==> src/rtl/mips_cpu_pkg.sv <==
// Shared definitions for the MIPS CPU HI/LO multiply-divide unit.
//   - funct field codes for the HI/LO instructions handled by the unit
//   - muldiv_state_t: control FSM states (IDLE, MUL, DIV, FIX)
package mips_cpu_pkg;

  localparam logic [5:0] FUNCT_MTHI  = 6'b010001;
  localparam logic [5:0] FUNCT_MTLO  = 6'b010011;
  localparam logic [5:0] FUNCT_MULT  = 6'b011000;
  localparam logic [5:0] FUNCT_MULTU = 6'b011001;
  localparam logic [5:0] FUNCT_DIV   = 6'b011010;
  localparam logic [5:0] FUNCT_DIVU  = 6'b011011;

  typedef enum logic [1:0] {
    IDLE = 2'd0,
    MUL  = 2'd1,
    DIV  = 2'd2,
    FIX  = 2'd3
  } muldiv_state_t;

endpackage

==> src/rtl/mips_cpu_muldiv_divider.sv <==
// Iterative magnitude engine: restoring divider, one quotient bit per cycle.
// When mul_i is set at start it runs a shift-add multiply instead, reusing
// the same accumulator/shift registers and iteration counter.
// Ports:
//   clk, reset      clock, synchronous active-high reset
//   start_i, mul_i  load operands and begin (mul_i selects multiply)
//   a_i, b_i        dividend/multiplier, divisor/multiplicand (magnitudes)
//   done_o          high during the cycle whose edge performs the last step
//   hi_o, lo_o      remainder / quotient (divide) or product high/low (multiply)
module mips_cpu_muldiv_divider #(
  parameter int DATA_W = 32,
  parameter int ITERS  = 32
) (
  input  logic              clk,
  input  logic              reset,
  input  logic              start_i,
  input  logic              mul_i,
  input  logic [DATA_W-1:0] a_i,
  input  logic [DATA_W-1:0] b_i,
  output logic              done_o,
  output logic [DATA_W-1:0] hi_o,
  output logic [DATA_W-1:0] lo_o
);

  localparam int CNT_W = $clog2(ITERS);

  logic              run_q, mul_q;
  logic [CNT_W-1:0]  cnt_q;
  logic [DATA_W-1:0] acc_q, lo_q, b_q;
  logic [DATA_W:0]   rem_sh, diff, sum;

  // divide: shift the next dividend bit into the partial remainder, trial subtract
  assign rem_sh = {acc_q, lo_q[DATA_W-1]};
  assign diff   = rem_sh - {1'b0, b_q};
  // multiply: add multiplicand when the current multiplier bit is set
  assign sum    = {1'b0, acc_q} + (lo_q[0] ? {1'b0, b_q} : '0);

  assign done_o = run_q && (cnt_q == CNT_W'(ITERS-1));
  assign hi_o   = acc_q;
  assign lo_o   = lo_q;

  always_ff @(posedge clk) begin
    if (reset) begin
      run_q <= 1'b0;
      mul_q <= 1'b0;
      cnt_q <= '0;
      acc_q <= '0;
      lo_q  <= '0;
      b_q   <= '0;
    end else if (start_i) begin
      run_q <= 1'b1;
      mul_q <= mul_i;
      cnt_q <= '0;
      acc_q <= '0;
      lo_q  <= a_i;
      b_q   <= b_i;
    end else if (run_q) begin
      cnt_q <= cnt_q + 1'b1;
      if (done_o) run_q <= 1'b0;
      if (mul_q) begin
        acc_q <= sum[DATA_W:1];
        lo_q  <= {sum[0], lo_q[DATA_W-1:1]};
      end else if (!diff[DATA_W]) begin
        acc_q <= diff[DATA_W-1:0];
        lo_q  <= {lo_q[DATA_W-2:0], 1'b1};
      end else begin
        acc_q <= rem_sh[DATA_W-1:0];
        lo_q  <= {lo_q[DATA_W-2:0], 1'b0};
      end
    end
  end

endmodule

==> src/rtl/mips_cpu_muldiv.sv <==
// HI/LO multiply-divide unit: executes MULT, MULTU, DIV, DIVU, MTHI, MTLO,
// owns the architectural HI/LO registers and stalls the datapath via busy.
// Build option: MULDIV_FAST_MUL_EN selects a single-cycle combinational
// multiply; otherwise multiply is iterative on the shared divider engine.
// Ports:
//   clk, reset      clock, synchronous active-high reset
//   start, funct    issue strobe and instruction funct field
//   rs_val, rt_val  source operands
//   busy            operation in progress (registered)
//   hi, lo          architectural HI / LO
module mips_cpu_muldiv
  import mips_cpu_pkg::*;
#(
  parameter int DATA_W     = 32,
  parameter int DIV_CYCLES = 32
) (
  input  logic              clk,
  input  logic              reset,
  input  logic              start,
  input  logic [5:0]        funct,
  input  logic [DATA_W-1:0] rs_val,
  input  logic [DATA_W-1:0] rt_val,
  output logic              busy,
  output logic [DATA_W-1:0] hi,
  output logic [DATA_W-1:0] lo
);

  muldiv_state_t     state_q, state_d;
  logic              busy_q, busy_d;
  logic [DATA_W-1:0] hi_q, hi_d, lo_q, lo_d;

  // operation flags captured at issue for the final fixup
  logic              mul_q, neg_q, rneg_q, dz_q;
  logic [DATA_W-1:0] rs_q;

  logic is_mul, is_div, sgn, accept, eng_start, eng_done;
  logic [DATA_W-1:0]   eng_hi, eng_lo;
  logic [2*DATA_W-1:0] eng_prod;

  function automatic logic [DATA_W-1:0] mag(input logic [DATA_W-1:0] x, input logic s);
    return (s && x[DATA_W-1]) ? (~x + 1'b1) : x;
  endfunction

  assign is_mul = (funct == FUNCT_MULT) || (funct == FUNCT_MULTU);
  assign is_div = (funct == FUNCT_DIV)  || (funct == FUNCT_DIVU);
  assign sgn    = (funct == FUNCT_MULT) || (funct == FUNCT_DIV);
  assign accept = start && (state_q == IDLE);

`ifdef MULDIV_FAST_MUL_EN
  logic              sgn_q;
  logic [DATA_W-1:0] rt_q;
  logic [2*DATA_W-1:0] fast_prod;
  assign fast_prod = {{DATA_W{sgn_q & rs_q[DATA_W-1]}}, rs_q}
                   * {{DATA_W{sgn_q & rt_q[DATA_W-1]}}, rt_q};
  assign eng_start = accept && is_div;

  always_ff @(posedge clk) begin
    if (reset) begin
      sgn_q <= 1'b0;
      rt_q  <= '0;
    end else if (accept && is_mul) begin
      sgn_q <= sgn;
      rt_q  <= rt_val;
    end
  end
`else
  assign eng_start = accept && (is_div || is_mul);
`endif

  mips_cpu_muldiv_divider #(
    .DATA_W (DATA_W),
    .ITERS  (DIV_CYCLES)
  ) u_divider (
    .clk     (clk),
    .reset   (reset),
    .start_i (eng_start),
    .mul_i   (is_mul),
    .a_i     (mag(rs_val, sgn)),
    .b_i     (mag(rt_val, sgn)),
    .done_o  (eng_done),
    .hi_o    (eng_hi),
    .lo_o    (eng_lo)
  );

  assign eng_prod = {eng_hi, eng_lo};

  // state register and architectural outputs
  always_ff @(posedge clk) begin
    if (reset) begin
      state_q <= IDLE;
      busy_q  <= 1'b0;
      hi_q    <= '0;
      lo_q    <= '0;
    end else begin
      state_q <= state_d;
      busy_q  <= busy_d;
      hi_q    <= hi_d;
      lo_q    <= lo_d;
    end
  end

  always_ff @(posedge clk) begin
    if (reset) begin
      mul_q  <= 1'b0;
      neg_q  <= 1'b0;
      rneg_q <= 1'b0;
      dz_q   <= 1'b0;
      rs_q   <= '0;
    end else if (accept && (is_mul || is_div)) begin
      mul_q  <= is_mul;
      neg_q  <= sgn && (rs_val[DATA_W-1] ^ rt_val[DATA_W-1]);
      rneg_q <= sgn && rs_val[DATA_W-1];
      dz_q   <= (rt_val == '0);
      rs_q   <= rs_val;
    end
  end

  // next state
  always_comb begin
    state_d = state_q;
    case (state_q)
      IDLE: if (start) begin
        if (is_mul)      state_d = MUL;
        else if (is_div) state_d = DIV;
      end
`ifdef MULDIV_FAST_MUL_EN
      MUL:  state_d = IDLE;
`else
      MUL:  if (eng_done) state_d = FIX;
`endif
      DIV:  if (eng_done) state_d = FIX;
      FIX:  state_d = IDLE;
      default: state_d = IDLE;
    endcase
  end

  // outputs: HI/LO only move on MTHI/MTLO or on completion
  always_comb begin
    hi_d   = hi_q;
    lo_d   = lo_q;
    busy_d = (state_d != IDLE);
    case (state_q)
      IDLE: begin
        if (start && funct == FUNCT_MTHI) hi_d = rs_val;
        if (start && funct == FUNCT_MTLO) lo_d = rs_val;
      end
`ifdef MULDIV_FAST_MUL_EN
      MUL: {hi_d, lo_d} = fast_prod;
`endif
      FIX: begin
        if (mul_q) begin
          {hi_d, lo_d} = neg_q ? (~eng_prod + 1'b1) : eng_prod;
        end else if (dz_q) begin
          hi_d = rs_q;
          lo_d = '1;
        end else begin
          lo_d = neg_q  ? (~eng_lo + 1'b1) : eng_lo;
          hi_d = rneg_q ? (~eng_hi + 1'b1) : eng_hi;
        end
      end
      default: ;
    endcase
  end

  assign busy = busy_q;
  assign hi   = hi_q;
  assign lo   = lo_q;

endmodule

==> config.mk <==
export PLATFORM = asap7
export DESIGN_NAME = mips_cpu_muldiv
export DESIGN_NICKNAME = d
export VERILOG_FILES = /design/src/rtl/mips_cpu_pkg.sv /design/src/rtl/mips_cpu_muldiv_divider.sv /design/src/rtl/mips_cpu_muldiv.sv
export SDC_FILE = /design/constraint.sdc
export NUM_CORES = 1
export LEC_CHECK = 0
export BUFFER_PORTS_ARGS = -buffer_cell BUFx2_ASAP7_75t_R
export CORE_UTILIZATION = 65
export CORNER = TC
export CTS_BUF_LIST = BUFx4_ASAP7_75t_R BUFx8_ASAP7_75t_R
export CTS_CLUSTER_DIAMETER = 40
export DETAILED_ROUTE_END_ITERATION = 8
export GPL_ROUTABILITY_DRIVEN = 0
export GPL_TIMING_DRIVEN = 0
export HOLD_SLACK_MARGIN = 8.0
export PLACE_DENSITY = 0.86
export SLEW_MARGIN = 5
export SYNTH_ARGS = -nofsm -noshare
export SYNTH_HDL_FRONTEND = slang
export SYNTH_SLANG_ARGS = --single-unit
==> constraint.sdc <==
# times in ps, capacitances in fF
create_clock -name clk -period 1240 [get_ports clk]
set_input_delay 248 -clock clk [delete_from_list [all_inputs] [get_ports clk]]
set_output_delay 248 -clock clk [all_outputs]
set_load 0.5 [all_outputs]
Word level (Yosys, flattened, before mapping)
Index checks and enable logic that the tools add are counted.

$add $sub $neg: 8. Equal/unequal tests: 12. Muxes and demuxes: 28. Bitwise gates (word level): 6. Reduce and logical (&&, ||, !) cells: 21.

Operator list (number): 2-to-1 mux 32 bit (16); adder 32 x 1 -> 32 bit, second input constant (4); NOT 32 bit (4); one-hot mux 32 bit (2 select lines) (2); adder 64 x 1 -> 64 bit, second input constant (1); 2-to-1 mux 64 bit (1); NOT 64 bit (1); == test 6 x 5 -> 1 bit, second input constant (6); adder 32 x 33 -> 33 bit (1); subtractor 33 x 32 -> 33 bit (1); logical NOT 32 bit (1); logical AND 1 bit (8); 2-to-1 mux 2 bit (4); one-hot mux 2 bit (3 select lines) (1); nonzero test 2 bit (3); adder 5 x 1 -> 5 bit, second input constant (1); == test 5 bit, second input constant (1); == test 2 bit, second input constant (2); logical OR 1 bit (4); 2-to-1 mux 1 bit (4); inequality test 2 x 1 -> 1 bit, second input constant (2); AND reduction 2 bit (2); OR reduction 2 bit (2); == test 2 x 1 -> 1 bit, second input constant (1); 2 further kinds (2).

Register bits after elaboration: 205. Bits of input ports: 73. Output and inout port bits: 65.

Logic depth before layout (Yosys ltp)
Gate-level depths: netlist of run 1.

Depth after elaboration: 7. Gate-level depth with buffers: 17. Gate-level depth less buffers: 13.

Cells and area by module
A second synthesis of run 1 with hierarchy kept.

Cell total of the unflattened synthesis: 2671. Area total of the unflattened synthesis: 315.759 µm².

Modules (own cells, without submodules): mips_cpu_muldiv_divider (instances 1, cells each 1426, area each 169.390 µm², sequential area each 30.035 µm²); mips_cpu_muldiv (instances 1, cells each 1245, area each 146.369 µm², sequential area each 30.035 µm²).

Worst setup path after synthesis of run 1
Ideal clock, no wire load.

Path type: in2reg. From: input port rs_val[3]. To: register u_divider.lo_q[30] (netlist: u_divider.lo_o[30]). Setup time: 18.3 ps. Data arrival time: 675.0 ps. Path slack: 546.7 ps. Cell stages on the path: 11. Path buffers: 1. Cell sequence: BUFx2 > OR5x1 > OR4x1 > OR5x1 > OR3x1 > OR5x1 > OR4x1 > OA21x2 > XNOR2x1 > AO221x1 > INVx1.

Longest elaborated chain between the ends: 4.

Ends and longest elaborated chain: from (decl) (RTL line mips_cpu_muldiv.sv:21) `input logic [DATA_W-1:0] rs_val,`; NOT 32 bit (RTL line mips_cpu_muldiv.sv:41) `return (s && x[DATA_W-1]) ? (~x + 1'b1) : x;`; adder 32 x 1 -> 32 bit (RTL line mips_cpu_muldiv.sv:41); 2-to-1 mux 32 bit (RTL line mips_cpu_muldiv.sv:41); 2-to-1 mux 32 bit (RTL line mips_cpu_muldiv_divider.sv:50) `end else if (start_i) begin`; to (signal assigned) (RTL line mips_cpu_muldiv_divider.sv:55) `lo_q <= a_i;`; to (signal assigned) (RTL line mips_cpu_muldiv_divider.sv:62) `lo_q <= {sum[0], lo_q[DATA_W-1:1]};`; to (signal assigned) (RTL line mips_cpu_muldiv_divider.sv:65) `lo_q <= {lo_q[DATA_W-2:0], 1'b1};`; to (decl) (RTL line mips_cpu_muldiv_divider.sv:29) `logic [DATA_W-1:0] acc_q, lo_q, b_q;`.

Every way passes these cells. A chain may end at the register's enable or synchronous reset.

Worst setup path after layout of run 1
From: register u_divider.lo_q[0] (netlist: u_divider.lo_o[0]). To: register u_divider.acc_q[17] (netlist: u_divider.hi_o[17]).

Longest elaborated chain between the ends: 3.

Ends and longest elaborated chain: 2-to-1 mux 32 bit (RTL line mips_cpu_muldiv_divider.sv:36) `assign sum = {1'b0, acc_q} + (lo_q[0] ? {1'b0, b_q} : '0);`; adder 32 x 33 -> 33 bit (RTL line mips_cpu_muldiv_divider.sv:36); 2-to-1 mux 32 bit (RTL line mips_cpu_muldiv_divider.sv:60) `if (mul_q) begin`; to (signal assigned) (RTL line mips_cpu_muldiv_divider.sv:61) `acc_q <= sum[DATA_W:1];`; to (signal assigned) (RTL line mips_cpu_muldiv_divider.sv:64) `acc_q <= diff[DATA_W-1:0];`; to (signal assigned) (RTL line mips_cpu_muldiv_divider.sv:67) `acc_q <= rem_sh[DATA_W-1:0];`; to (decl) (RTL line mips_cpu_muldiv_divider.sv:29).

Every way passes these cells.

==> results.toml, run 1 <==
[yosys]
ys.warnings.count = 1
synth_seq_cells = 205
synth_cell_types = 38
avgSynthCellArea_sq_um = 0.116
synth_top_area_share = 0.198
syn_inst = 2591
synth-main-ff-cell = "DFFHQNx1"
synth.most_common_cell = "XNOR2x2"
synth_area_leaders = "DFFHQNx1, XNOR2x2, AO21x1, OA211x2, BUFx2"
synthArstFlopShare = 0
syn_area_sq_um = 302
synth_common_cells = "XNOR2x2, AO21x1, BUFx2"
synthesis.nets = 2666
ys_seq_area_frac = 0.198
synth_top_area_cell = "DFFHQNx1"

[min_path]
min_from = "u_divider.cnt_q[2]"
hp-class = "reg2reg"
hold_depth = 2
hold_path_end = "u_divider.cnt_q[2]"

[sta]
finalSetupViolCount = 0
hold_viol_final = 0
fin_setup_tns_ps = 0
worst_pin_slew_ps = 124
relSlewSlack = 0.614
fin_crit_sh = 0.587
slew_viol_final = 0
post-route-min-period_ps = 727
grt_setup_unrepaired = "false"
timing.fmax_mhz = 1370
skew_ps = 9.04

[pwr]
power.density_nw_per_um2 = 1830
finalPower_uw = 590
cellLeakagePower_uw = 0.346
max-vdd-ir-drop_mv = 1.09

[finish]
syn_to_final_growth_pct = 7.12
diodes = 0
nNetsFinal = 2824
drive_gt1_frac = 0.466

[die]
fp-row-count = 79
chipHeight_um = 23.5
ios = 138
die_area_sq_um = 554
initial_core_util = 0.658
dieWidth_um = 23.5
core-area_sq_um = 458

[critical_path]
path_cells = "BUFx2 -> BUFx2 -> BUFx2 -> BUFx2 -> BUFx2 -> OR2x2 -> FAx1 -> INVx1 -> AO21x1 -> AO221x1 -> AO31x2 -> AO21x1 -> OA21x2 -> XNOR2x2 -> OR3x1 -> OA211x2 -> AND2x2"
r2r_end = "u_divider.hi_o[17]"
worst_setup_path_start_kind = "flop"
worstPathArrival_ps = 808
cp_common_cell = "BUFx2"
r2r_start = "u_divider.lo_o[0]"
slowest_stage = "DFFHQNx1"
reg2regPathDepth = 17
max_stage_delay_ps = 70
end_kind = "flop"
criticalPathCategory = "reg2reg"
required_ps = 1320
cp_max_fo = 10
regToRegSetupSlack_ps = 513

[routing]
vias = 26900
wl_per_cell_um = 3.28
finalWirelength_mm = 9.58
drc = 0
drtPass1Iterations = 4
first_iter_violations = 878
via_per_inst = 9.19
drtAntennaViolNets = 0

[global_routing]
grt_max_degree = 17
grt_overflow = 0
grt_first_pass_wirelength_mm = 13.6
grt_pass1_vias = 23400
grt_usage = 0.198

[placed_design]
io_buffers = 128
dp_hpwl_mm = 7.41

[clocking]
cts_resized = 0
ctsHoldBuffers = 0
cts_buffers = 28
htree_num_levels = 1
clock_sinks = 205
clk_pin_slew_ps = 15
cts_buffer_depth = 3
postCtsSetupRepairBufs = 0
clk_latency_ps = 92
cts_root_buf = "BUFx8"
cts_tree = "done"

[flow_run]
cap_violations = 0

[status]
status = "finished clean"
==> critical path: cells and delay by family, from the launching register on <==
family,cells,cell delay [ps]
and+or+nand+nor,3,85
buffers and inverters,6,280
xor gates and xnor gates,1,36
AOI/OAI and AO/OA,6,208
DFF,1,70
adders and majority gates,1,24
==> flip-flops by register name (all words and copies together) (netlist names) <==
| register | flops |
|---|---|
| hi | 32 |
| lo | 32 |
| rs_q | 32 |
| u_divider.b_q | 32 |
| u_divider.hi_o | 32 |
| u_divider.lo_o | 32 |
| u_divider.cnt_q | 5 |
| state_q | 2 |
| busy | 1 |
| dz_q | 1 |
| mul_q | 1 |
| neg_q | 1 |
| rneg_q | 1 |
| u_divider.run_q | 1 |
==> cells in the final DEF (no fill, tap or decap), drive strengths merged <==
master / n
BUF: 397
NAND3: 5
OR3: 95
AO22: 12
AO221: 71
OA221: 2
MAJ: 43
OA21: 106
AOI211: 28
AND3: 114
OA22: 7
AOI21: 57
FA: 2
INV: 213
XNOR2: 253
AOI22: 5
AO33: 2
OAI21: 31
NAND2: 144
XOR2: 28
OA211: 147
AOI221: 3
OA31: 7
AO32: 11
AO21: 246
CKINVDC: 1
NOR3: 6
OR2: 103
OR4: 36
AND4: 39
DFFHQN: 205
OAI22: 3
AO31: 6
AO211: 6
NOR2: 121
AND5: 17
OR5: 14
AND2: 180
==> worst max-delay path by stage <==
stage	start	to	slack [ps]	cells past startpoint
CTS	u_divider.lo_o[0]	u_divider.hi_o[17]	518	17
global route	u_divider.lo_o[0]	u_divider.hi_o[17]	492	17
finish	u_divider.lo_o[0]	u_divider.hi_o[17]	513	17
global placement	rt_val[3]	u_divider.b_q[30]	484	11
detailed placement	rt_val[3]	u_divider.b_q[30]	478	11
floorplan	rs_val[3]	u_divider.lo_o[30]	547	11
==> cell type report <==
cell class | instances | area, sq um
fillers | 2508 | 135
clock inverters | 5 | 0.612
repair buffers | 128 | 9.33
inverters | 209 | 9.14
multi-input cells | 1950 | 216
well taps | 158 | 4.61
plain buffers | 227 | 16.5
clock buffers | 42 | 6.91
flip-flops and latches | 205 | 59.8
==> routing by layer <==
metal	wire [um]	up-vias	part of all wire	track usage
M7	0	-	0	0
M6	26	0	0.0027	0
M5	414	22	0.043	0.0522
M4	2010	404	0.21	0.0980
M3	4330	3018	0.45	0.385
M2	2790	14100	0.29	0.435
M1	-	9318	-	-
==> kinds of logic (layout without fill, tap and decap cells) <==
group                      Yosys count  after routing  share of synthesized area
buffers and inverters              436            611                     0.0852
and+or+nand+nor                    874            874                      0.263
xor gates and xnor gates           281            281                      0.150
AOI/OAI and AO/OA                  750            750                      0.284
adders and majority gates           45             45                     0.0201
DFF                                205            205                      0.198
==> report_power, final <==
group          total (uW)  switching [uW]  internal [uW]
Combinational         194             103           91.1
Clock                 189            80.7            108
Sequential            207            4.41            203
==> per-stage QoR <==
step	cell area (sq um)	instances	setup slack [ps]	util	hold WS, ps
after floorplan	302	2591	547	-	67.0
after global placement	316	2877	484	0.688	68.8
after detailed placement	316	2877	478	0.688	70.2
after CTS	323	2924	518	0.705	70.5
after global routing	323	2924	492	0.705	72.0
final	323	2924	513	0.705	71.2
Note: power is estimated with default switching activity, not from simulation.
==> run 2: changes to the inputs <==
--- a/config.mk
+++ b/config.mk
@@ -6,7 +6,7 @@
 export NUM_CORES = 1
 export LEC_CHECK = 0
 export BUFFER_PORTS_ARGS = -buffer_cell BUFx2_ASAP7_75t_R
-export CORE_UTILIZATION = 65
+export CORE_UTILIZATION = 63
 export CORNER = TC
 export CTS_BUF_LIST = BUFx4_ASAP7_75t_R BUFx8_ASAP7_75t_R
 export CTS_CLUSTER_DIAMETER = 40
@@ -14,7 +14,7 @@
 export GPL_ROUTABILITY_DRIVEN = 0
 export GPL_TIMING_DRIVEN = 0
 export HOLD_SLACK_MARGIN = 8.0
-export PLACE_DENSITY = 0.86
+export PLACE_DENSITY = 0.84
 export SLEW_MARGIN = 5
 export SYNTH_ARGS = -nofsm -noshare
 export SYNTH_HDL_FRONTEND = slang
==> constraint.sdc (replaced) <==
# times in ps, capacitances in fF
create_clock -name clk -period 690 [get_ports clk]
set_input_delay 138 -clock clk [delete_from_list [all_inputs] [get_ports clk]]
set_output_delay 138 -clock clk [all_outputs]
set_load 0.5 [all_outputs]
==> run 2 against run 1 <==
Effect of this change: hold slack better by 0.074 ps; combinational power is 80% higher; design area is 0.18% lower; sequential power is 80% higher; core utilization is 2.0 points lower; critical path type unchanged; highest routed layer is now M7.
==> results.toml, run 2 (synthesis results as in run 1) <==
[sta]
finalSetupViolCount = 0
slew_viol_final = 0
hold_slack_ps = 71.3
post-route-min-period_ps = 680
setup_slack_ps = 10.5
fin_crit_sh = 0.985
skew_ps = 12.0
worst_pin_slew_ps = 145
timing.fmax_mhz = 1470
hold_viol_final = 0
grt_setup_unrepaired = "false"
relSlewSlack = 0.548

[global_routing]
grt_pass1_vias = 23400
grt_usage = 0.196
grt_use_m3 = 0.389
grt_util_m2 = 0.437
grt.busiest_layer = "M2"
grt_overflow = 0
m4_usage = 0.0921
grt_first_pass_wirelength_mm = 13.7
grt_max_degree = 20

[placed_design]
post_dp_cell_area_sq_um = 316
io_buffers = 128
place_inst = 2879
dp_hpwl_mm = 7.49
dp_slack_ps = -22.1

[critical_path]
required_ps = 772
crit_start = "u_divider.lo_o[0]"
reg2regPathDepth = 15
worstPathArrival_ps = 761
cp_max_fo = 28
worst_setup_path_start_kind = "flop"
criticalPathCategory = "reg2reg"
end_kind = "flop"
r2r_start = "u_divider.lo_o[0]"

[finish]
syn_to_final_growth_pct = 6.93
design_area_sq_um = 323
nNetsFinal = 2822
diodes = 0
finalNonFillerCells = 2925
final_common_cell = "BUFx2"
mostFrequentLayoutCells = "BUFx2, XNOR2x2, AO21x1, INVx1, DFFHQNx1"
drive_gt1_frac = 0.466

[min_path]
hp-class = "reg2reg"
min_from = "u_divider.cnt_q[4]"
hold_depth = 2

[routing]
drc = 0
drtPass1Iterations = 4
wl_per_cell_um = 3.26
via_per_inst = 9.13
drtAntennaViolNets = 0
finalWirelength_mm = 9.54
vias = 26700
first_iter_violations = 928

[clocking]
cts_buffers = 28
clock_sinks = 205
cts_resized = 0
htree_num_levels = 1
clk_pin_slew_ps = 15
ctsHoldBuffers = 0
clk_latency_ps = 96
cts_root_buf = "BUFx8"
cts_tree = "done"
cts_buffer_depth = 3

[die]
die_area_sq_um = 570
chipHeight_um = 23.9
dieWidth_um = 23.9
initial_core_util = 0.640
fp-row-count = 80
ios = 138
core-area_sq_um = 471

[status]
status = "finished clean"

[pwr]
power.density_nw_per_um2 = 3240
cellLeakagePower_uw = 0.345
max-vdd-ir-drop_mv = 2.47

[flow_run]
cap_violations = 0
-- run 2: cell types whose count changed in the layout (fill, tap and decap cells not counted) --
cell   before  now
BUFx8      36   30
BUFx4       6   10
INVx2       2    6
BUFx2     355  353
INVx3       2    1
-- run 2: final timing paths --
kind | endpoint | slack (ps)
worst min register to register | u_divider.cnt_q[4] | 71
worst min-delay path | u_divider.cnt_q[4] | 71
worst max-delay path | u_divider.hi_o[17] | 10
worst max register to register | u_divider.hi_o[17] | 10
-- run 2: worst max-delay path, stage by stage (launching register included) --
cell and delay (ps):
DFFHQNx1 70, BUFx2 49, BUFx2 50, BUFx2 77
OR2x2 47, FAx1 25, INVx1 28, AO21x1 23
AO221x1 30, AO31x2 36, AO21x1 44, OA21x2 36
XNOR2x2 36, OR3x1 29, OA211x2 37, AND2x2 22
-- run 2: per-layer routing --
| layer | wire, um | vias up | part of all wire |
|---|---|---|---|
| M7 | 5 | - | 0.00052 |
| M6 | 24 | 4 | 0.0025 |
| M5 | 322 | 24 | 0.034 |
| M4 | 2000 | 373 | 0.21 |
| M3 | 4390 | 2957 | 0.46 |
| M2 | 2810 | 14000 | 0.29 |
| M1 | - | 9315 | - |
-- run 2: area by class of cell --
cell class                 instances  area, sq um
buffer                           225         16.4
fill                            2505          149
timing repair buffer             128         9.33
clock buffer                      40         6.27
inverter                         209         9.14
clock inverter                     8        0.773
sequential                       205         59.8
tap                              160         4.67
multi-input combinational       1950          216
-- run 2: where the power goes --
group | internal (uW) | switching, uW
logic | 164 | 185
clock network | 176 | 146
registers | 365 | 7.95
-- run 2: stage by stage --
stage               utilization  power, uW  TNS [ps]
finish                    0.684       1040         0
CTS                       0.685       1030         0
floorplan                     -        659         0
global placement          0.670        720     -43.4
global route              0.684       1060         0
detailed placement        0.670        724     -88.0
-- run 2: what timing repair did --
| item | in CTS | in global routing |
|---|---|---|
| endpoints found under the setup margin | 6 | 4 |
| hold endpoints to repair | 0 | 0 |
| setup buffers | 0 | 0 |
| gates cloned | 0 | 0 |
==> run 3: changes to the inputs <==
==> constraint.sdc (replaced) <==
# times in ps, capacitances in fF
create_clock -name clk -period 730 [get_ports clk]
set_input_delay 146 -clock clk [delete_from_list [all_inputs] [get_ports clk]]
set_output_delay 146 -clock clk [all_outputs]
set_load 0.5 [all_outputs]
==> run 3 against run 2 <==
Effect of this change: combinational power is 5% lower; maximum frequency decreased by 3.5%; die area unchanged; global-route usage increased by 0.098 points; clock skew decreased by 0.30 ps; hold slack about the same; critical path depth is 1 higher; flip-flop and latch count stayed put; first-iteration DRC count shrank 1.6%; core utilization is essentially flat; non-clock buffer count rose by 1; sequential power shrank 5.6%; critical endpoint unchanged; highest routed layer unchanged.
==> results.toml, run 3 (synthesis results as in run 1) <==
[finish]
final_common_cell = "BUFx2"
finalNonFillerCells = 2926
drive_gt1_frac = 0.466
design_area_sq_um = 323
syn_to_final_growth_pct = 6.95
mostFrequentLayoutCells = "BUFx2, XNOR2x2, AO21x1, INVx1, DFFHQNx1"
diodes = 0
nNetsFinal = 2823

[pwr]
cellLeakagePower_uw = 0.345
max-vdd-ir-drop_mv = 2.35
power.density_nw_per_um2 = 3060

[routing]
first_iter_violations = 913
vias = 26700
drtPass1Iterations = 4
wl_per_cell_um = 3.27
finalWirelength_mm = 9.56
drtAntennaViolNets = 0
drc = 0
via_per_inst = 9.13

[clocking]
clk_pin_slew_ps = 15
clock_sinks = 205
htree_num_levels = 1
cts_resized = 0
cts_root_buf = "BUFx8"
cts_buffer_depth = 3
cts_buffers = 28
postCtsSetupRepairBufs = 0
cts_tree = "done"
clk_latency_ps = 95

[sta]
slew_viol_final = 0
worst_pin_slew_ps = 125
finalSetupViolCount = 0
setup_slack_ps = 26.1
hold_viol_final = 0
fin_setup_tns_ps = 0
skew_ps = 11.7
grt_setup_unrepaired = "false"
post-route-min-period_ps = 704
fin_crit_sh = 0.964
relSlewSlack = 0.608
timing.fmax_mhz = 1420

[critical_path]
worstPathArrival_ps = 786
cp_max_fo = 19
regToRegSetupSlack_ps = 26
r2r_start = "u_divider.lo_o[0]"
max_stage_delay_ps = 70
reg2regPathDepth = 16
r2r_end = "u_divider.hi_o[17]"
cp_common_cell = "BUFx2"
criticalPathCategory = "reg2reg"
end_kind = "flop"
path_cells = "BUFx2 -> BUFx2 -> BUFx2 -> BUFx2 -> OR2x2 -> FAx1 -> INVx1 -> AO21x1 -> AO221x1 -> AO31x2 -> AO21x1 -> OA21x2 -> XNOR2x2 -> OR3x1 -> OA211x2 -> AND2x2"
crit_family = "buffers and inverters"
cp-endpoint = "u_divider.hi_o[17]"
worst_setup_path_start_kind = "flop"
required_ps = 812
worst-path-buf-inv = 5
critical_path_depth = 16
crit_start = "u_divider.lo_o[0]"
slowest_stage = "DFFHQNx1"

[placed_design]
dp_slack_ps = 17.9
dp_hpwl_mm = 7.49
io_buffers = 128
place_inst = 2879
post_dp_cell_area_sq_um = 316

[global_routing]
grt_max_degree = 17
grt_pass1_vias = 23400
grt_first_pass_wirelength_mm = 13.7
grt_overflow = 0
grt_usage = 0.197

[flow_run]
cap_violations = 0

[die]
die_area_sq_um = 570
ios = 138
dieWidth_um = 23.9
chipHeight_um = 23.9
core-area_sq_um = 471
initial_core_util = 0.640
fp-row-count = 80

[min_path]
hp-class = "reg2reg"
hold_depth = 2

[status]
status = "finished clean"
==> run 3: cell types whose count changed in the layout (fill, tap and decap cells not counted) <==
| cell | change |
|---|---|
| BUFx2 | +1 |
==> run 3: power breakdown <==
group	internal, uW	switching (uW)
Combinational	155	175
Sequential	345	7.52
Clock	166	138
Total	666	321
==> run 3: cell type report <==
cell class | instances | area, sq um
buffer | 226 | 16.5
clock buffer | 40 | 6.27
clock inverter | 8 | 0.773
fill | 2505 | 149
inverter | 209 | 9.14
multi-input combinational | 1950 | 216
sequential | 205 | 59.8
tap | 160 | 4.67
timing repair buffer | 128 | 9.33
==> run 3: routing by layer <==
| metal | routed length [um] | track usage | up-vias |
|---|---|---|---|
| M5 | 329 | 0.0380 | 29 |
| M7 | 7 | 0.000992 | - |
| M1 | - | - | 9319 |
| M3 | 4390 | 0.390 | 2969 |
| M6 | 20 | 0.000875 | 6 |
| M2 | 2800 | 0.437 | 14000 |
| M4 | 2010 | 0.0961 | 391 |
==> run 3: what timing repair did <==
item / in CTS / in global routing
endpoints found under the setup margin: 0 / 4
hold endpoints to repair: 0 / 0
hold buffers: 0 / 0
==> run 3: worst min-delay path by stage <==
stage,startpoint,to,slack [ps]
finish,u_divider.cnt_q[4],u_divider.cnt_q[4],71
global route,u_divider.cnt_q[4],u_divider.cnt_q[4],74
CTS,u_divider.cnt_q[4],u_divider.cnt_q[4],71
detailed placement,u_divider.cnt_q[1],u_divider.cnt_q[1],71
global placement,u_divider.cnt_q[2],u_divider.cnt_q[2],69
floorplan,u_divider.cnt_q[2],u_divider.cnt_q[2],67
==> run 3: per-stage QoR <==
stage / total power (uW) / utilization / hold WS (ps)
CTS: 975 / 0.685 / 70.9
detailed placement: 685 / 0.670 / 70.5
floorplan: 623 / - / 67.0
finish: 986 / 0.685 / 71.3
global route: 1000 / 0.685 / 73.5
global placement: 680 / 0.670 / 68.8
==> run 3: worst min-delay path: cells and delay by family, from the launching register on <==
family | cells | cell delay (ps)
AOI/OAI and AO/OA | 1 | 10
DFF | 1 | 57
and+or+nand+nor | 1 | 17
